### src/rtl/muldiv_sequencer.sv
// muldiv_sequencer: iterative MULT/MULTU/DIV/DIVU sequencer owning the HI/LO registers.
// Latency: Done WIDTH+1 cycles after the Start cycle (1 cycle for divide-by-zero).
// Stall is raised only in RUN, when the pipeline touches HI/LO or issues another op.
// Ports: Clk/Rst (async active-low); Start/Op/A/B issue; Flush abort; ReadHiLo/WriteHi/
//        WriteLo/WrData for MFHI/MFLO/MTHI/MTLO; Busy/Stall/Done status; Hi/Lo registers.
// Optional: `define MULDIV_EARLY_TERM_EN finishes a multiply once the remaining
//           multiplier bits are all zero.
module muldiv_sequencer #(
  parameter int WIDTH = 32
) (
  input  logic             Clk,
  input  logic             Rst,
  input  logic             Start,
  input  logic [1:0]       Op,
  input  logic [WIDTH-1:0] A,
  input  logic [WIDTH-1:0] B,
  input  logic             Flush,
  input  logic             ReadHiLo,
  input  logic             WriteHi,
  input  logic             WriteLo,
  input  logic [WIDTH-1:0] WrData,
  output logic             Busy,
  output logic             Stall,
  output logic             Done,
  output logic [WIDTH-1:0] Hi,
  output logic [WIDTH-1:0] Lo
);

  localparam int CW = $clog2(WIDTH + 1);

  typedef enum logic [1:0] {
    S_IDLE = 2'd0,
    S_RUN  = 2'd1,
    S_DONE = 2'd2
  } state_t;

  state_t           state, state_nxt;
  logic [CW-1:0]    cnt;
  logic             is_div, neg_q, neg_r;
  // opnd holds the multiplicand or divisor magnitude; work_hi/work_lo form the
  // shifting accumulator pair (product halves, or remainder/quotient).
  logic [WIDTH-1:0] opnd, work_hi, work_lo, hi_q, lo_q;

  // Issue decode
  logic             start_ok, div_zero, is_signed, a_neg, b_neg;
  logic [WIDTH-1:0] a_mag, b_mag;

  assign start_ok  = Start & ~Flush & (state != S_RUN);
  assign div_zero  = Op[1] & (B == '0);
  assign is_signed = ~Op[0];
  assign a_neg     = is_signed & A[WIDTH-1];
  assign b_neg     = is_signed & B[WIDTH-1];
  assign a_mag     = a_neg ? -A : A;
  assign b_mag     = b_neg ? -B : B;

  // One iteration of the shared datapath
  logic [WIDTH:0]   mul_sum, div_trial;
  logic [WIDTH-1:0] it_hi, it_lo;

  always_comb begin
    mul_sum   = {1'b0, work_hi} + (work_lo[0] ? {1'b0, opnd} : '0);
    // Partial remainder is always below the divisor, so the (WIDTH+1)-bit
    // difference's top bit is a clean borrow flag.
    div_trial = {work_hi, work_lo[WIDTH-1]} - {1'b0, opnd};
    it_hi     = mul_sum[WIDTH:1];
    it_lo     = {mul_sum[0], work_lo[WIDTH-1:1]};
    if (is_div) begin
      if (div_trial[WIDTH]) begin
        it_hi = {work_hi[WIDTH-2:0], work_lo[WIDTH-1]};
        it_lo = {work_lo[WIDTH-2:0], 1'b0};
      end else begin
        it_hi = div_trial[WIDTH-1:0];
        it_lo = {work_lo[WIDTH-2:0], 1'b1};
      end
    end
  end

  logic               last_iter, finish;
  logic [2*WIDTH-1:0] prod_al, prod_fin;
  logic [WIDTH-1:0]   quo_fin, rem_fin;

  assign last_iter = (cnt == CW'(1));

`ifdef MULDIV_EARLY_TERM_EN
  // The low 'remain' bits of it_lo are the multiplier bits not yet consumed;
  // once they are all zero every later step is a plain shift, done here at once.
  logic [CW-1:0]    remain;
  logic [WIDTH-1:0] pend_mask;
  assign remain    = cnt - CW'(1);
  assign pend_mask = ~({WIDTH{1'b1}} << remain);
  assign finish    = last_iter | (~is_div & ((it_lo & pend_mask) == '0));
  assign prod_al   = {it_hi, it_lo} >> remain;
`else
  assign finish    = last_iter;
  assign prod_al   = {it_hi, it_lo};
`endif

  assign prod_fin = neg_q ? -prod_al : prod_al;
  assign quo_fin  = neg_q ? -it_lo : it_lo;
  assign rem_fin  = neg_r ? -it_hi : it_hi;

  // FSM
  always_ff @(posedge Clk or negedge Rst) begin
    if (!Rst) state <= S_IDLE;
    else      state <= state_nxt;
  end

  always_comb begin
    state_nxt = S_IDLE;
    case (state)
      S_RUN: begin
        if (Flush)       state_nxt = S_IDLE;
        else if (finish) state_nxt = S_DONE;
        else             state_nxt = S_RUN;
      end
      default: begin
        if (start_ok) state_nxt = div_zero ? S_DONE : S_RUN;
      end
    endcase
  end

  // Datapath and HI/LO
  always_ff @(posedge Clk or negedge Rst) begin
    if (!Rst) begin
      cnt     <= '0;
      is_div  <= 1'b0;
      neg_q   <= 1'b0;
      neg_r   <= 1'b0;
      opnd    <= '0;
      work_hi <= '0;
      work_lo <= '0;
      hi_q    <= '0;
      lo_q    <= '0;
    end else if (state == S_RUN) begin
      // MT* and Start are stalled here and have no effect.
      if (!Flush) begin
        cnt     <= cnt - CW'(1);
        work_hi <= it_hi;
        work_lo <= it_lo;
        if (finish) begin
          if (is_div) begin
            hi_q <= rem_fin;
            lo_q <= quo_fin;
          end else begin
            hi_q <= prod_fin[2*WIDTH-1:WIDTH];
            lo_q <= prod_fin[WIDTH-1:0];
          end
        end
      end
    end else begin
      if (start_ok) begin
        is_div  <= Op[1];
        neg_q   <= a_neg ^ b_neg;
        neg_r   <= a_neg;
        cnt     <= CW'(WIDTH);
        work_hi <= '0;
        opnd    <= Op[1] ? b_mag : a_mag;
        work_lo <= Op[1] ? a_mag : b_mag;
      end
      if (start_ok & div_zero) begin
        hi_q <= A;
        lo_q <= '1;
      end else begin
        if (WriteHi) hi_q <= WrData;
        if (WriteLo) lo_q <= WrData;
      end
    end
  end

  assign Busy  = (state == S_RUN);
  assign Done  = (state == S_DONE);
  assign Stall = (state == S_RUN) & (ReadHiLo | Start | WriteHi | WriteLo);
  assign Hi    = hi_q;
  assign Lo    = lo_q;

endmodule

### config.mk
export PLATFORM = asap7
export DESIGN_NAME = muldiv_sequencer
export DESIGN_NICKNAME = d
export VERILOG_FILES = /design/src/rtl/muldiv_sequencer.sv
export SDC_FILE = /design/constraint.sdc
export NUM_CORES = 1
export LEC_CHECK = 0
export ABC_AREA = 0
export BUFFER_PORTS_ARGS = -buffer_cell BUFx2_ASAP7_75t_R
export CAP_MARGIN = 10
export CORE_UTILIZATION = 47
export CORNER = BC
export CTS_CLUSTER_DIAMETER = 5
export DETAILED_ROUTE_END_ITERATION = 8
export HOLD_SLACK_MARGIN = 12.0
export PLACE_DENSITY = 0.67
export SLEW_MARGIN = 10
export SYNTH_ARGS = -nofsm -noshare
export SYNTH_HDL_FRONTEND = slang
export SYNTH_SLANG_ARGS = --single-unit
### constraint.sdc
# times in ps, capacitances in fF
create_clock -name Clk -period 750 [get_ports Clk]
set_input_delay 112.5 -clock Clk [delete_from_list [all_inputs] [get_ports Clk]]
set_output_delay 112.5 -clock Clk [all_outputs]
set_load 2 [all_outputs]
### asap7_excerpts/config.mk
# Some lines of asap7/config.mk
# A value set with ?= is a default, which the design's own settings replace.
export DONT_USE_CELLS          = *x1p*_ASAP7* *xp*_ASAP7*
export DONT_USE_CELLS          += SDF* ICG*
export MIN_ROUTING_LAYER       ?= M2
export MIN_CLK_ROUTING_LAYER   ?= M4
export MAX_ROUTING_LAYER       ?= M7
### asap7_excerpts/tech.lef
# Some lines of asap7/lef/asap7_tech_1x_201209.lef
LAYER M2
  TYPE ROUTING ;
  DIRECTION HORIZONTAL ;
  WIDTH 0.018 ;
  PITCH 0.045 0.036 ;
END M2
LAYER M3
  TYPE ROUTING ;
  DIRECTION VERTICAL ;
  PITCH 0.036 ;
  WIDTH 0.018 ;
END M3
LAYER M4
  TYPE ROUTING ;
  DIRECTION HORIZONTAL ;
  PITCH 0.048 ;
  WIDTH 0.024 ;
END M4
LAYER M5
  TYPE ROUTING ;
  DIRECTION VERTICAL ;
  PITCH 0.048 ;
  WIDTH 0.024 ;
END M5
LAYER M6
  TYPE ROUTING ;
  DIRECTION HORIZONTAL ;
  PITCH 0.064 ;
  WIDTH 0.032 ;
END M6
LAYER M7
  TYPE ROUTING ;
  DIRECTION VERTICAL ;
  PITCH 0.064 ;
  WIDTH 0.032 ;
  TYPE ROUTING ;
  DIRECTION VERTICAL ;
END M7
# Some lines of asap7/lef/asap7sc7p5t_28_R_1x_220121a.lef
SITE asap7sc7p5t
  CLASS CORE ;
  SIZE 0.054 BY 0.270 ;
END asap7sc7p5t
### asap7_excerpts/setRC.tcl
# Some lines of asap7/setRC.tcl
# kohm/um and fF/um, for estimates until the routed wires are extracted.
set_layer_rc -layer M2 -resistance 4.62311E-02 -capacitance 1.84542E-01
set_layer_rc -layer M3 -resistance 3.63251E-02 -capacitance 1.53955E-01
set_layer_rc -layer M4 -resistance 2.03083E-02 -capacitance 1.89434E-01
set_layer_rc -layer M5 -resistance 1.93005E-02 -capacitance 1.71593E-01
set_layer_rc -layer M6 -resistance 1.18619E-02 -capacitance 1.76146E-01
set_layer_rc -layer M7 -resistance 1.25311E-02 -capacitance 1.47030E-01
set_wire_rc -signal -resistance 3.23151E-02 -capacitance 1.73323E-01
set_wire_rc -clock -resistance 5.13971E-02 -capacitance 1.44549E-01
### asap7_excerpts/cells.lib
/* Parts of the Liberty data used for synthesis and timing (excerpt, values as in the source). It
   holds, for a selection of cell families, the type with the most instances after synthesis of run
   1. It also covers part of the worst setup path after layout of run 1. Delay tables are given for
   some arcs of that path, cut to the rows and columns near its slews and loads. Of an arc's
   conditions, only those that set its delay on the path are kept. The other tables are samples, cut
   to their first index points. All files have the units and conditions of the first. Everything
   else is left out. */
/* asap7/lib/NLDM/asap7sc7p5t_AO_RVT_FF_nldm_211120.lib.gz */
library (asap7sc7p5t_AO_RVT_FF_nldm_211120) {
  delay_model : table_lookup;
  capacitive_load_unit (1,ff);
  leakage_power_unit : "1pW";
  time_unit : "1ps";
  voltage_unit : "1V";
  input_threshold_pct_fall : 50;
  input_threshold_pct_rise : 50;
  nom_temperature : 0;
  nom_voltage : 0.77;
  output_threshold_pct_fall : 50;
  output_threshold_pct_rise : 50;
  slew_lower_threshold_pct_fall : 10;
  slew_lower_threshold_pct_rise : 10;
  slew_upper_threshold_pct_fall : 90;
  slew_upper_threshold_pct_rise : 90;
  operating_conditions (PVT_0P77V_0C) {
    process : 1;
    temperature : 0;
    voltage : 0.77;
  }
  lu_table_template (delay_template_7x7_x1) {
    variable_1 : input_net_transition;
    variable_2 : total_output_net_capacitance;
  }
  cell (AO211x2_ASAP7_75t_R) {
    area : 0.23328;
    pin (Y) {
      direction : output;
      function : "(A1 * A2) + (B) + (C)";
      timing () {
        related_pin : "A1";
        timing_sense : positive_unate;
        timing_type : combinational;
        cell_rise (delay_template_7x7_x1) {
          index_1 ("160, 320");
          index_2 ("1.44, 2.88, 5.76");
          values ( \
            "48.0627, 51.0278, 55.7505", \
            "63.0897, 66.408, 71.4269" \
          );
        }
      }
    }
    pin (A1) {
      direction : input;
      capacitance : 0.99904;
    }
    pin (A2) {
      direction : input;
      capacitance : 0.946684;
    }
    pin (B) {
      direction : input;
      capacitance : 0.903784;
    }
    pin (C) {
      direction : input;
      capacitance : 0.944065;
    }
  }
  cell (AO21x1_ASAP7_75t_R) {
    area : 0.08748;
    leakage_power () {
      value : 82.0151;
    }
    pin (Y) {
      direction : output;
      function : "(A1 * A2) + (B)";
    }
    pin (A1) {
      direction : input;
      capacitance : 0.620008;
    }
    pin (A2) {
      direction : input;
      capacitance : 0.634173;
    }
    pin (B) {
      direction : input;
      capacitance : 0.634463;
    }
  }
}
/* asap7/lib/NLDM/asap7sc7p5t_INVBUF_RVT_FF_nldm_220122.lib.gz */
library (asap7sc7p5t_INVBUF_RVT_FF_nldm_211120) {
  lu_table_template (delay_template_7x7_x1) {
    variable_1 : input_net_transition;
    variable_2 : total_output_net_capacitance;
  }
  cell (BUFx2_ASAP7_75t_R) {
    area : 0.0729;
    leakage_power () {
      value : 86.9786;
    }
    pin (Y) {
      direction : output;
      function : "A";
    }
    pin (A) {
      direction : input;
      capacitance : 0.577042;
    }
  }
  cell (INVx1_ASAP7_75t_R) {
    area : 0.04374;
    leakage_power () {
      value : 32.6162;
    }
    pin (Y) {
      direction : output;
      function : "!A";
      timing () {
        related_pin : "A";
        timing_sense : negative_unate;
        timing_type : combinational;
        cell_fall (delay_template_7x7_x1) {
          index_1 ("40, 80, 160");
          index_2 ("2.88, 5.76");
          values ( \
            "18.6943, 27.2499", \
            "24.021, 35.6269", \
            "30.6629, 45.8437" \
          );
        }
      }
    }
    pin (A) {
      direction : input;
      capacitance : 0.683716;
    }
  }
}
/* asap7/lib/NLDM/asap7sc7p5t_OA_RVT_FF_nldm_211120.lib.gz */
library (asap7sc7p5t_OA_RVT_FF_nldm_211120) {
  lu_table_template (delay_template_7x7_x1) {
    variable_1 : input_net_transition;
    variable_2 : total_output_net_capacitance;
  }
  cell (OA22x2_ASAP7_75t_R) {
    area : 0.1458;
    pin (Y) {
      direction : output;
      function : "(A1 * B1) + (A1 * B2) + (A2 * B1) + (A2 * B2)";
      timing () {
        related_pin : "B1";
        timing_sense : positive_unate;
        timing_type : combinational;
        when : "(A1 * !A2 * !B2)";
        cell_rise (delay_template_7x7_x1) {
          index_1 ("5, 10, 20");
          index_2 ("1.44, 2.88");
          values ( \
            "16.8608, 19.4098", \
            "17.8633, 20.4267", \
            "19.8307, 22.3707" \
          );
        }
      }
    }
    pin (A1) {
      direction : input;
      capacitance : 0.610814;
    }
    pin (A2) {
      direction : input;
      capacitance : 0.649591;
    }
    pin (B1) {
      direction : input;
      capacitance : 0.563203;
    }
    pin (B2) {
      direction : input;
      capacitance : 0.618206;
    }
  }
}
/* asap7/lib/NLDM/asap7sc7p5t_SIMPLE_RVT_FF_nldm_211120.lib.gz */
library (asap7sc7p5t_SIMPLE_RVT_FF_nldm_250407) {
  lu_table_template (delay_template_7x7) {
    variable_1 : input_net_transition;
    variable_2 : total_output_net_capacitance;
  }
  power_lut_template (power_template_7x7) {
    variable_1 : input_transition_time;
    variable_2 : total_output_net_capacitance;
  }
  cell (AND2x2_ASAP7_75t_R) {
    area : 0.08748;
    cell_leakage_power : 91.3895;
    leakage_power () {
      value : 91.3895;
    }
    pin (Y) {
      direction : output;
      function : "(A * B)";
    }
    pin (A) {
      direction : input;
      capacitance : 0.565527;
    }
    pin (B) {
      direction : input;
      capacitance : 0.577011;
    }
  }
  cell (AND4x1_ASAP7_75t_R) {
    area : 0.10206;
    pin (Y) {
      direction : output;
      function : "(A * B * C * D)";
      timing () {
        related_pin : "C";
        timing_sense : positive_unate;
        timing_type : combinational;
        cell_rise (delay_template_7x7) {
          index_1 ("10, 20");
          index_2 ("0.72, 1.44, 2.88");
          values ( \
            "21.9798, 24.868, 29.7015", \
            "23.4164, 26.2972, 31.1271" \
          );
        }
      }
    }
    pin (A) {
      direction : input;
      capacitance : 0.65759;
    }
    pin (B) {
      direction : input;
      capacitance : 0.613859;
    }
    pin (C) {
      direction : input;
      capacitance : 0.612111;
    }
    pin (D) {
      direction : input;
      capacitance : 0.630056;
    }
  }
  cell (NAND2x1_ASAP7_75t_R) {
    area : 0.08748;
    pin (Y) {
      direction : output;
      function : "(!A) + (!B)";
      timing () {
        related_pin : "A";
        timing_sense : negative_unate;
        timing_type : combinational;
        cell_rise (delay_template_7x7) {
          index_1 ("10, 20, 40, 80");
          index_2 ("1.44, 2.88");
          values ( \
            "11.4082, 15.3268", \
            "14.6909, 18.764", \
            "19.5726, 24.8797", \
            "26.6672, 33.6571" \
          );
        }
      }
    }
    pin (A) {
      direction : input;
      capacitance : 1.07898;
    }
    pin (B) {
      direction : input;
      capacitance : 1.08055;
    }
  }
  cell (OR4x1_ASAP7_75t_R) {
    area : 0.10206;
    pin (Y) {
      direction : output;
      function : "(A) + (B) + (C) + (D)";
      timing () {
        related_pin : "D";
        timing_sense : positive_unate;
        timing_type : combinational;
        cell_rise (delay_template_7x7) {
          index_1 ("5, 10, 20");
          index_2 ("0.72, 1.44, 2.88");
          values ( \
            "11.205, 13.3716, 17.3711", \
            "12.7624, 14.9229, 18.9127", \
            "15.2743, 17.4383, 21.4374" \
          );
        }
      }
    }
    pin (A) {
      direction : input;
      capacitance : 0.65693;
    }
    pin (B) {
      direction : input;
      capacitance : 0.613645;
    }
    pin (C) {
      direction : input;
      capacitance : 0.612334;
    }
    pin (D) {
      direction : input;
      capacitance : 0.630443;
    }
  }
  cell (XNOR2x2_ASAP7_75t_R) {
    area : 0.16038;
    cell_leakage_power : 154.365;
    leakage_power () {
      value : 154.365;
    }
    pin (Y) {
      direction : output;
      function : "(A * B) + (!A * !B)";
      internal_power () {
        related_pin : "B";
        rise_power (power_template_7x7) {
          index_1 ("5, 10");
          index_2 ("1.44, 2.88");
          values ( \
            "1.28126, 1.30148", \
            "1.26902, 1.28803" \
          );
        }
      }
    }
    pin (A) {
      direction : input;
      capacitance : 1.08224;
    }
    pin (B) {
      direction : input;
      capacitance : 1.01434;
    }
  }
}
# Word-level counts from Yosys, hierarchy flattened
# Index checks and enable logic that the tools add are counted.
# Widths: inputs -> output; s select.
# word_totals
reg_bits	171
in_bits	105
output_inout_bits	67
word_cells	84
# classes
n_addsub	8
eq_ne	6
muxes	38
n_bitwise	14
n_reduce_logical	8
# op_table
cell	n
$mux 32	28
$neg 32->32	4
$mux 64	1
$neg 64->64	1
$add 32x32->33	1
$sub 33x32->33	1
$logic_not 32->1	1
$mux 6	3
$mux 2	5
$and 1x1->1	7
$eq 6x1->1 const B	1
$reduce_and 3->1	2
$reduce_bool 3->1	2
$sub 6x1->6 const B	1
$ne 2x1->1 const B	2
$reduce_and 2->1	2
$not 1->1	3
$or 1x1->1	3
$eq 2x1->1 const B	1
$eq 2x2->1 const B	1
$ne 2x2->1 const B	1
$reduce_bool 2->1	1
$mux 1	1
$xor 1x1->1	1

# Logic depth before layout (Yosys ltp)
# Gate-level depths: netlist of run 1.
# depth
ltp_word	9
depth_mapped	23
depth_no_buf	17

# Worst setup path after synthesis of run 1
# Ideal clock, no wire load.
# synth_path
path_kind	reg-to-reg
start	reg work_lo[0]
end	reg hi_q[28], in the netlist Hi[28]
setup_ps	14.8
arrival_time_ps	587.0
required_time_ps	735.2
path_slack_ps	148.1
stages_incl_launch_ff	24
path_buffers	6
synth_period_minus_slack_ps	601.9
cell_sequence	DFFASRHQNx1 -> BUFx2 -> BUFx2 -> BUFx2 -> BUFx2 -> BUFx2 -> OR2x2 -> FAx1 -> INVx1 -> OR4x1 -> OA21x2 -> AO32x1 -> AO21x1 -> OA211x2 -> BUFx2 -> OA21x2 -> XNOR2x2 -> AO22x1 -> AND4x1 -> AND5x1 -> AND4x1 -> OA22x2 -> OR4x1 -> AND3x1
# synth_via
elab_chain_len	9
word_cells_on_any_way	12
cone_classes	add/sub (3); mux (9)
# synth_lines
element	line_no	rtl
from (decl)	42	logic [WIDTH-1:0] opnd, work_hi, work_lo, hi_q, lo_q;
from (signal assigned)	139	work_lo <= it_lo;
from (signal assigned)	158	work_lo <= Op[1] ? a_mag : b_mag;
$mux 32	61	mul_sum = {1'b0, work_hi} + (work_lo[0] ? {1'b0, opnd} : '0);
$add 32x32->33	61	
$mux 32	67	if (is_div) begin
$neg 64->64 or $neg 32->32 (tied branches)	98, 100	
$mux 64 or $mux 32 (tied branches)	98, 100	
$mux 32 *	141	if (is_div) begin
$mux 32 *	140	if (finish) begin
$mux 32 *	136	if (!Flush) begin
$mux 32 *	134	end else if (state == S_RUN) begin
to (signal assigned)	142	hi_q <= rem_fin;
to (signal assigned)	145	hi_q <= prod_fin[2*WIDTH-1:WIDTH];
to (signal assigned)	164	if (WriteHi) hi_q <= WrData;
to (decl)	42	
# Every way passes the cells marked *; elsewhere a longest branch is shown, timed or not. The select of a mux whose other input is x is not followed.
# A chain may end at the register's enable or synchronous reset.

# Worst setup path after layout of run 1
# layout_path
start	reg work_hi[6]
end	reg hi_q[28], in the netlist Hi[28]
# layout_via
elab_chain_len	9
word_cells_on_any_way	14
cone_classes	add/sub (4); mux (10)
# layout_lines
element	line_no	rtl
from (decl)	42	
from (signal assigned)	138	work_hi <= it_hi;
$sub 33x32->33	64	div_trial = {work_hi, work_lo[WIDTH-1]} - {1'b0, opnd};
$mux 1 or $mux 32 (tied branches)	68	if (div_trial[WIDTH]) begin
$mux 32	67	
$neg 64->64 or $neg 32->32 (tied branches)	98, 100	
$mux 64 or $mux 32 (tied branches)	98, 100	
$mux 32 *	141	
$mux 32 *	140	
$mux 32 *	136	
$mux 32 *	134	
# Marked as above.

# Use of the excerpt's cells after synthesis of run 1
# synth_cells_by_type
cell	n	area_um2
AO21x1	242	21.170
AND2x2	201	17.583
BUFx2	182	13.268
XNOR2x2	180	28.868
INVx1	172	7.523
NAND2x1	170	14.872
AND4x1	47	4.797
OR4x1	46	4.695
OA22x2	13	1.895
AO211x2	12	2.799
other types (35)	1290	191.683
total	2555	309.154

# Slew, load and delay along the final worst setup path of run 1
# With extracted wires. A load is pins plus wire; the timer also models wire resistance, so a delay can differ from the table's value at that load.
# layout_launch
path_kind	reg-to-reg
launch_clk_at_ps	64.8
# layout_path_arcs
cell	arc	edge_in_out	wire_delay_in_ps	input_slew_ps	load_fF	cell_delay_ps	out_arrival_ps
DFFASRHQNx1	CLK to QN	rise to rise	0.0	12.6	13.26	78.7	143.6
INVx1	A to Y	rise to fall	1.3	89.7	4.36	30.9	175.8
AO22x1	B2 to Y	fall to fall	0.3	42.5	0.69	26.7	202.7
AO32x1	B1 to Y	fall to fall	0.1	9.4	0.78	21.7	224.5
AO21x1	B to Y	fall to fall	0.1	8.9	4.22	24.6	249.2
NAND2x1	A to Y	fall to rise	0.9	25.3	2.60	19.5	269.6
AO21x1	A2 to Y	rise to rise	0.1	23.7	19.60	60.5	330.1
AO21x1	A1 to Y	rise to rise	5.6	130.7	24.78	80.1	415.9
AO211x2	A1 to Y	rise to rise	13.1	166.4	0.56	46.8	475.8
AO22x1	B1 to Y	rise to rise	0.0	10.2	7.06	33.0	508.9
AND4x1	D to Y	rise to rise	2.7	49.7	3.77	35.5	547.1
AND5x1	E to Y	rise to rise	0.1	29.7	1.50	33.8	581.1
AND4x1	C to Y	rise to rise	0.1	17.1	0.65	22.7	603.9
OA22x2	B1 to Y	rise to rise	0.0	10.2	2.15	19.1	623.1
OR4x1	D to Y	rise to rise	0.2	13.0	0.79	13.7	637.0
AND3x1	A to Y	rise to rise	0.1	9.5	0.79	17.4	654.4
# layout_path_end
arrival_time_ps	654.5
required_time_ps	797.7
path_slack_ps	143.2

==> results of run 1 <==
-- area by class of cell --
cell class	instances	area [µm²]
Timing Repair Buffer	190	14.7
Clock inverter	15	3.88
Clock buffer	17	5.31
Inverter	175	7.73
Fill cell	3484	317
Tap cell	236	6.88
Sequential cell	171	64.8
Multi-Input combinational cell	2005	222
Tie cell	171	7.48
-- kinds of logic (layout without fill, tap and decap cells) --
logic type / count (synthesis) / after routing / share of synthesized area, %
AOI/OAI and AO/OA: 829 / 829 / 31.1
xor gates and xnor gates: 227 / 227 / 11.8
adders and majority gates: 35 / 35 / 1.53
buffers and inverters: 378 / 397 / 7.39
DFF: 171 / 171 / 21.0
other: 1 / 171 / 0.0141
and+or+nand+nor: 914 / 914 / 27.2
-- metal layers --
metal	vias to the layer above	share of wire, %	GRT usage [%]
M7	-	0	0
M6	0	0	0
M5	2	3.9	4.31
M4	257	15	5.17
M3	2460	49	29.7
M2	14878	33	33.2
M1	9298	-	-
-- worst max path at each step --
| stage | cells past startpoint | from | slack (ps) | endpoint |
|---|---|---|---|---|
| 2_1_floorplan | 23 | work_lo[0] | 148 | Hi[28] |
| 3_3_place_gp | 15 | B[0] | 145 | Hi[18] |
| 3_5_place_dp | 15 | B[0] | 141 | Hi[18] |
| 4_1_cts | 15 | work_hi[6] | 155 | Hi[28] |
| 5_1_grt | 15 | work_hi[6] | 132 | Hi[28] |
| 6_report | 15 | work_hi[6] | 143 | Hi[28] |
-- power by group through the flow --
| stage | combinational, mW | sequential, mW | clock, mW |
|---|---|---|---|
| after detailed placement | 2.59 | 0.778 | 0 |
| after global placement | 2.58 | 0.775 | 0 |
| after CTS | 2.60 | 0.771 | 0.429 |
| final | 2.64 | 0.775 | 0.427 |
| after floorplan | 2.39 | 0.608 | 0 |
| after global routing | 2.71 | 0.786 | 0.441 |
-- flip-flops by register name (all words and copies together) (netlist names) --
signal,flops
Hi,32
Lo,32
opnd,32
work_hi,32
work_lo,32
cnt,6
state,2
is_div,1
neg_q,1
neg_r,1
-- synth_stat cells (all sizes together), types with 5 or more instances --
cell type | count | area share [%]
AO21 | 242 | 6.8
BUF | 203 | 4.9
AND2 | 201 | 5.7
XNOR2 | 181 | 9.4
INV | 175 | 2.5
DFFASRHQN | 171 | 21
NAND2 | 170 | 4.8
OA211 | 137 | 5.2
OA21 | 136 | 4.5
AND3 | 126 | 3.6
OR3 | 118 | 3.3
NOR2 | 79 | 2.2
AOI21 | 73 | 2.8
OR2 | 70 | 2.0
AND4 | 47 | 1.6
OR4 | 46 | 1.5
XOR2 | 46 | 2.4
OAI21 | 38 | 1.4
OAI22 | 35 | 1.7
MAJ | 33 | 1.4
AO221 | 31 | 1.5
AO22 | 29 | 1.2
AO32 | 21 | 0.79
OR5 | 21 | 0.79
AOI211 | 19 | 1.1
AND5 | 14 | 0.53
OA22 | 13 | 0.61
AO211 | 12 | 0.91
AOI22 | 12 | 0.57
NOR3 | 12 | 0.62
AO31 | 11 | 0.83
NAND3 | 10 | 0.52
OA31 | 10 | 0.71
AOI221 | 5 | 0.33
-- worst reg2reg max path, stage by stage (launching register included) --
cell and delay [ps]:
DFFASRHQNx1 79, INVx1 32, AO22x1 27, AO32x1 22, AO21x1 25, NAND2x1 20
AO21x1 61, AO21x1 86, AO211x2 60, AO22x1 33, AND4x1 38, AND5x1 34
AND4x1 23, OA22x2 19, OR4x1 14, AND3x1 17
-- stage by stage --
step | area (µm²) | hold WS, ps | instances | power (mW) | utilization [%]
floorplan | 317 | 37.2 | 2725 | 3.00 | -
global placement | 323 | 39.4 | 2947 | 3.36 | 49.7
detailed placement | 323 | 39.6 | 2947 | 3.37 | 49.7
CTS | 332 | 39.8 | 2979 | 3.80 | 51.1
global route | 332 | 40.4 | 2980 | 3.93 | 51.2
finish | 332 | 39.6 | 2980 | 3.85 | 51.2
-- layout by cell type, fill, tap and decap left out, types with 13 or more instances in the layout --
| master | instances |
|---|---|
| BUFx2 | 170 |
| OA22x2 | 13 |
| OAI21x1 | 38 |
| AND2x2 | 201 |
| AOI211x1 | 19 |
| AND5x1 | 14 |
| OR4x1 | 46 |
| AND3x1 | 126 |
| OA211x2 | 137 |
| AO21x1 | 242 |
| OAI22x1 | 35 |
| AND4x1 | 47 |
| NAND2x1 | 168 |
| AO22x1 | 29 |
| TIEHIx1 | 171 |
| XOR2x2 | 46 |
| OR5x1 | 21 |
| AO221x1 | 31 |
| OR3x1 | 116 |
| MAJx2 | 33 |
| OR2x2 | 70 |
| INVx1 | 170 |
| BUFx16f | 17 |
| OA21x2 | 136 |
| AOI21x1 | 73 |
| AO32x1 | 21 |
| XNOR2x2 | 180 |
| NOR2x1 | 79 |
| BUFx3 | 13 |
| DFFASRHQNx1 | 171 |
==> metrics.txt, run 1 <==
CTS tree=done; Crit Path Max Fanout=23; Critical Path Start Type=register; clk sinks=171; worst path bufs/invs=1; pwr dens=11,600 nW/µm²; Net Sw Frac=46.6%; Place WS=141 ps; setup bufs post-CTS=0; VDD IR max=3.68 mV; Total Routed Length=9710 µm; capturing point of the worst reg2reg path=Hi[28]; remaining antenna violation count=0; Slowest cell on crit path=AO21x1; #FFs+latches synth=171; DR pass1 iterations=4; remaining routing DRC violations=0; Total Neg Setup Slack=0 ps; min Tclk post-route=607 ps; max_cap viols=0; M2 wire length=3160 µm; gr usage total=14.8%; routed wl M3=4740 µm; fin worst setup slack=143 ps; Clock Skew=9.24 ps; Mapped Area=309 µm²; first-pass GRT wire length=13,900 µm; CP delay by family, top=compound AO/OA/AOI/OAI gates; Root Buffer=BUFx8; ratio of cells with drive above 1 in the final layout=39.5%; H-Tree Depth=4; CTS buffer count=17; vias in the first global route=23,091; grt ovf=0; final setup fails=0; clock power share=11.1%; Mapped Cells=2,555; most used cell, CP=AO21x1; worst skew pair latency=69 ps; combinational power share=68.7%; Worst Max-Slew Pin Slew=278 ps; Worst slew margin=13.2%; hold_sp=Lo[1]; R2R Setup Slk=143 ps; Seq/Total Area, Yosys=21.0%; Max clock buf depth=2; final hold violation count=0; die height=27.6 µm; gp weighted congestion=0.628; syn avg cell area=0.121 µm²; routed len/inst=3.26 µm; leakage power=204 nW; part of the cycle the worst path needs=80.9%; Pint=2.05 mW; Reg2Reg Depth=15; row count=94; f_max=1.65 GHz; result of the run=finished, final reports clean; total die area=764 µm²; synth unique cells=45; critical path cell sequence=INVx1 -> AO22x1 -> AO32x1 -> AO21x1 -> NAND2x1 -> AO21x1 -> AO21x1 -> AO211x2 -> AO22x1 -> AND4x1 -> AND5x1 -> AND4x1 -> OA22x2 -> OR4x1 -> AND3x1; switching power=1.79 mW; # port buffers=171; DRT iter0 DRCs=795; CP Data Arrival Time=655 ps; Post-synth top flop=DFFASRHQNx1; io pins=172; yosys warns=1; core area=650 µm²; diode count=0; Crit path required time=798 ps; RSZ-0062 raised after global routing=no; dpl hpwl=7420 µm; DR vias/cell=9.03; max-slew violation count=0; NumNets Final=2,838; crit end category=register; fraction of registers with async set/reset=100%; FF-to-FF Start=work_hi[6]; WHS Endpoint=Lo[1]; CP peak stage delay=80 ps; sequential share of power=20.1%; WS Path Type=register to register; synthesis-to-finish area growth=7.49%; Die W=27.6 µm; clock-pin slew on the worst setup and hold paths=14 ps; Hold Path Stages=1; Worst Hold Class=register to register; Hold Buf Count CTS=0; M4 wire length=1420 µm; largest net degree at the start of global routing=116; Resized cells post-CTS=0; via count=26,895; Initial Util=47.6%
(Power assumes the default switching activity.)
==> run 2: changes to the inputs <==
--- a/config.mk
+++ b/config.mk
@@ -13,7 +13,7 @@
 export CTS_CLUSTER_DIAMETER = 5
 export DETAILED_ROUTE_END_ITERATION = 8
 export HOLD_SLACK_MARGIN = 12.0
-export PLACE_DENSITY = 0.67
+export PLACE_DENSITY = 0.69
 export SLEW_MARGIN = 10
 export SYNTH_ARGS = -nofsm -noshare
 export SYNTH_HDL_FRONTEND = slang
==> constraint.sdc (replaced) <==
# times in ps, capacitances in fF
create_clock -name Clk -period 510 [get_ports Clk]
set_input_delay 76.5 -clock Clk [delete_from_list [all_inputs] [get_ports Clk]]
set_output_delay 76.5 -clock Clk [all_outputs]
set_load 2 [all_outputs]
==> run 2 against run 1 <==
  * Setup slack worse by 140 ps
  * Sequential share of layout area is 0.62 points lower
  * Sequential cell count unchanged
  * Global-route usage grew 0.32 points
  * Clock skew decreased by 1.0 ps
  * Final cell count is 3.5% higher
  * Core utilization up 1.7 points
  * Total power grew 52%
  * Combinational power up 58%
==> metrics.txt, run 2 (synthesis gave the netlist of run 1 again) <==
result of the run=finished, final reports clean; crit end category=register; clk sinks=171; H-Tree Depth=4; Net Sw Frac=46.1%; part of the cycle the worst path needs=98.7%; worst skew pair latency=68 ps; NumNets Final=2,942; Place WS=6.07 ps; Clock Skew=8.24 ps; M4 wire length=1410 µm; Total Routed Length=9820 µm; clock power share=11.0%; vias in the first global route=23,443; DRT iter0 DRCs=930; final hold violation count=0; CTS tree=done; post-route cell area=343 µm²; DR pass1 iterations=6; Resized cells post-CTS=0; RSZ-0062 raised after global routing=no; max_cap viols=0; CP Data Arrival Time=552 ps; remaining antenna violation count=0; f_max=1.99 GHz; CP peak stage delay=62 ps; sequential share of power=17.6%; critical path cell sequence=BUFx6f -> INVx1 -> AO22x1 -> AO32x1 -> AO21x1 -> NAND2x1 -> AO21x1 -> BUFx6f -> AO22x1 -> AND3x1 -> AND4x1 -> AND5x1 -> AO31x2 -> AO22x2 -> XNOR2x2 -> AO221x1 -> OA21x2; Root Buffer=BUFx8; Worst Hold Class=input pin to asynchronous set/reset pin; placed cell area=333 µm²; Initial Util=47.6%; Crit path required time=559 ps; combinational power share=71.5%; largest net degree at the start of global routing=133; diode count=0; Worst slew margin=13.0%; CP delay by family, top=compound AO/OA/AOI/OAI gates; pwr dens=17,000 nW/µm²; VDD IR max=5.48 mV; setup bufs post-CTS=0; # port buffers=171; worst setup path start=work_hi[6]; Max clock buf depth=2; DR vias/cell=8.95; remaining routing DRC violations=0; Die W=27.6 µm; FF-to-FF Start=work_hi[6]; core area=650 µm²; Crit Path Max Fanout=21; Min Hold Slack=20.1 ps; first-pass GRT wire length=14,200 µm; instance count on the critical path=17; commonest non-fill, non-tap cell in the layout=AO21x1; Hold Buf Count CTS=0; WS Path Type=register to register; gp weighted congestion=0.658; max-slew violation count=0; Worst Max-Slew Pin Slew=278 ps; gr usage total=15.1%; most frequent cells in the layout=242 x AO21x1, 201 x AND2x2, 180 x XNOR2x2; Pint=3.15 mW; Reg2Reg Depth=17; synthesis-to-finish area growth=11.0%; switching power=2.69 mW; Slowest cell on crit path=DFFASRHQNx1; via count=27,595; routed len/inst=3.19 µm; Critical Path Start Type=register; row count=94; M2 wire length=3180 µm; dpl hpwl=7690 µm; fin worst setup slack=6.73 ps; total die area=764 µm²; worst path bufs/invs=3; ratio of cells with drive above 1 in the final layout=41.9%; grt ovf=0; final setup fails=0; CTS buffer count=17; clock-pin slew on the worst setup and hold paths=13 ps; Total Neg Setup Slack=0 ps; leakage power=215 nW; min Tclk post-route=503 ps; die height=27.6 µm; routed wl M3=4930 µm; io pins=172
## run 2: cell count changes in the layout (fill, tap and decap cells not counted), moves of 2 or more
cell    delta
AO22x2     +3
INVx5      -2
BUFx6f    +15
BUFx3     +90
AO22x1     -3
## run 2: power groups by stage
stage | combinational [mW] | clock, mW | sequential [mW]
floorplan | 3.54 | 0 | 0.895
global placement | 4.07 | 0 | 1.03
detailed placement | 4.09 | 0 | 1.03
CTS | 4.11 | 0.644 | 1.02
global route | 4.28 | 0.662 | 1.04
finish | 4.18 | 0.641 | 1.03
## run 2: path summary, 6_finish.rpt
path	slack (ps)	to
setup / recovery	7	Hi[17]
hold / removal	20	opnd[19]
setup reg to reg	7	Hi[17]
hold reg to reg	40	Lo[21]
max in group asynchronous	362	work_lo[6]
min in group Clk	36	Lo[4]
## run 2: routing by layer
layer	global-route usage [%]	vias up	part of all wire [%]
M6	0	0	0
M3	31.6	2670	50
M1	-	9506	-
M4	4.30	263	14
M5	3.29	2	3.0
M7	0.0146	-	0
M2	34.4	15154	32
## run 2: through the flow
step | instances | util (%) | power [mW]
6_report | 3084 | 52.8 | 5.84
5_1_grt | 3084 | 52.8 | 5.98
4_1_cts | 3084 | 52.8 | 5.78
3_5_place_dp | 3052 | 51.3 | 5.12
3_3_place_gp | 3052 | 51.3 | 5.10
2_1_floorplan | 2725 | - | 4.44
## run 2: worst register-to-register path, delay by kind of cell, from the launching register on
family	cells	stage delay, ps
compound gates	9	203
xor+xnor	1	25
buf+inv	3	61
flops	1	62
simple gates	4	138
## run 2: final cells by class
class	instances	area (µm²)
inverters	175	7.73
fillers	3431	306
clock inverters	15	4.80
tie cells	171	7.48
multi-input cells	2005	222
repair buffers	294	24.4
flip-flops and latches	171	64.8
clock buffers	17	5.31
well taps	236	6.88
==> run 3: changes to the inputs <==
--- a/config.mk
+++ b/config.mk
@@ -5,7 +5,7 @@
 export SDC_FILE = /design/constraint.sdc
 export NUM_CORES = 1
 export LEC_CHECK = 0
-export ABC_AREA = 0
+export ABC_AREA = 1
 export BUFFER_PORTS_ARGS = -buffer_cell BUFx2_ASAP7_75t_R
 export CAP_MARGIN = 10
 export CORE_UTILIZATION = 47
==> run 3 against run 2 <==
  * Via count fell by 0.20%
  * Clock skew rose by 2.3 ps
  * Sequential power barely moved
  * Clock power fell by 4.4%
  * Largest power group unchanged
  * Combinational power rose by 25%
  * Total power rose by 17%
  * Routed wire length rose by 0.89%
==> metrics.txt, run 3 <==
total die area=819 µm²; Mapped Area=333 µm²; gp weighted congestion=0.663; NumNets Final=3,392; pwr dens=18,800 nW/µm²; commonest non-fill, non-tap cell in the layout=INVx1; capturing point of the worst reg2reg path=Hi[29]; Reg2Reg Depth=21; CTS tree=done; remaining antenna violation count=0; io pins=172; dpl hpwl=8320 µm; Clock Skew=10.6 ps; Hold Buf Count CTS=0; vias in the first global route=23,592; part of the cycle the worst path needs=95.9%; Resized cells post-CTS=0; fraction of registers with async set/reset=100%; CP Data Arrival Time=537 ps; grt ovf=0; DR vias/cell=7.77; Worst slew margin=17.3%; DRT iter0 DRCs=581; core area=703 µm²; Worst Max-Slew Pin Slew=265 ps; DR pass1 iterations=4; CP peak stage delay=69 ps; Post-synth top cells=449 x INVx1, 367 x NOR2x1, 353 x NAND2x1, 270 x AOI21x1, 257 x AO21x1; first-pass GRT wire length=14,300 µm; Total Neg Setup Slack=0 ps; max-slew violation count=0; synth unique cells=44; WS Path Type=register to register; Post-synth top flop=DFFASRHQNx1; Mapped Cells=3,000; fin worst setup slack=21.0 ps; Critical Path Start Type=register; synthesis-to-finish area growth=9.17%; Max clock buf depth=2; die height=28.6 µm; Worst Hold Class=input pin to asynchronous set/reset pin; RSZ-0062 raised after global routing=no; #FFs+latches synth=171; filler instances=4,151; clock-pin slew on the worst setup and hold paths=17 ps; Total Routed Length=9910 µm; remaining routing DRC violations=0; final setup fails=0; diode count=0; CP delay by family, top=simple AND/OR/NAND/NOR gates; CTS buffer count=17; crit end category=register; worst skew pair latency=68 ps; Die W=28.6 µm; result of the run=finished, final reports clean; Seq/Total Area, Yosys=19.5%; FF-to-FF Start=opnd[9]; most used cell, CP=AOI21x1; Root Buffer=BUFx8; Place WS=40.2 ps; # port buffers=171; clk sinks=171; routed len/inst=2.80 µm; Post-Layout Cell Count=3,544; M4 wire length=1190 µm; largest net degree at the start of global routing=79; Crit Path Max Fanout=12; VDD IR max=8.08 mV; top cell type's share of synthesized area=19.5%; H-Tree Depth=4; row count=98; final hold violation count=0; via count=27,540; M2 wire length=3460 µm; max_cap viols=0; Slowest cell on crit path=DFFASRHQNx1; Top Layer Used=M7; R2R Setup Slk=21 ps; critical path cell sequence=XNOR2x1 -> NAND2x1 -> NOR2x1 -> NAND2x1 -> AOI21x1 -> OAI21x1 -> NAND3x1 -> NAND2x2 -> BUFx3 -> AOI21x1 -> AOI21x1 -> NOR2x1 -> NAND2x2 -> NOR2x2 -> AOI21x1 -> NOR2x1 -> NAND2x1 -> OAI21x1 -> AOI21x1 -> NAND2x1 -> AOI21x1; post-synth top area cell=DFFASRHQNx1; leakage power=208 nW; top-count cell post-synth=INVx1; min Tclk post-route=489 ps; syn avg cell area=0.111 µm²; setup bufs post-CTS=0; Inst Count DP=3,512; yosys warns=1; f_max=2.04 GHz; ratio of cells with drive above 1 in the final layout=23.5%; gr usage total=14.3%; Initial Util=47.4%; routed wl M3=5020 µm; most frequent cells in the layout=447 x INVx1, 366 x NOR2x1, 353 x NAND2x1; synth top area cells=DFFASRHQNx1 19%, NOR2x1 9.6%, AOI21x1 9.5%; Crit path required time=558 ps; worst path bufs/invs=1
run 3: changes by cell type after synthesis, sizes merged, moves of 73 or more:
cell / previous run / this run
NOR2: 79 / 387
OR3: 118 / 10
OA21: 136 / 57
OA211: 137 / 27
AOI21: 73 / 270
OAI21: 38 / 212
XNOR2: 181 / 41
INV: 175 / 473
XOR2: 46 / 124
NAND2: 170 / 375
BUF: 203 / 130
run 3: kinds of logic (layout without fill, tap and decap cells):
group	count (synthesis)	in the layout	synth area share (%)
AOI/OAI and AO/OA	930	930	30.8
xor gates and xnor gates	165	165	7.96
adders and majority gates	10	10	0.438
buffers and inverters	603	731	9.56
DFF	171	171	19.5
other	1	171	0.0131
and+or+nand+nor	1120	1120	31.8
run 3: cell type report:
class	instances	area (µm²)	area share [%]
Inverter	473	21.1	5.81
Multi-Input combinational cell	2225	237	65.0
Clock inverter	12	2.78	0.766
Tie cell	171	7.48	2.06
Tap cell	246	7.17	1.97
Timing Repair Buffer	226	17.9	4.93
Sequential cell	171	64.8	17.8
Clock buffer	20	5.89	1.62
run 3: worst max-delay path by stage:
stage	depth (start not counted)	to	startpoint
floorplan	24	Hi[29]	work_lo[31]
global placement	21	Hi[29]	opnd[9]
detailed placement	21	Hi[29]	opnd[9]
CTS	21	Hi[29]	opnd[9]
global route	21	Hi[29]	opnd[9]
finish	21	Hi[29]	opnd[9]
run 3: through the flow:
stage          hold slack (ps)  cell area (µm²)  utilization [%]  total power, mW
2_1_floorplan             36.9              341                -             5.44
3_3_place_gp              38.1              355             50.5             6.14
3_5_place_dp              38.7              355             50.5             6.16
4_1_cts                   26.5              364             51.7             6.77
5_1_grt                   15.6              364             51.7             7.02
6_report                  13.5              364             51.7             6.83
run 3: per-layer routing:
layer / vias up / global-route usage (%)
M4: 201 / 4.05
M7: - / 0.108
M5: 4 / 2.80
M3: 1904 / 29.8
M2: 15321 / 32.7
M6: 2 / 0
M1: 10108 / -
run 3: where the power goes:
group	total (mW)	switching (mW)	internal, mW	leakage [nW]
combinational	5.22	3.27	1.94	182
sequential	1.00	0.235	0.769	19.6
clock	0.613	0.260	0.353	7.02
total	6.83	3.77	3.07	208
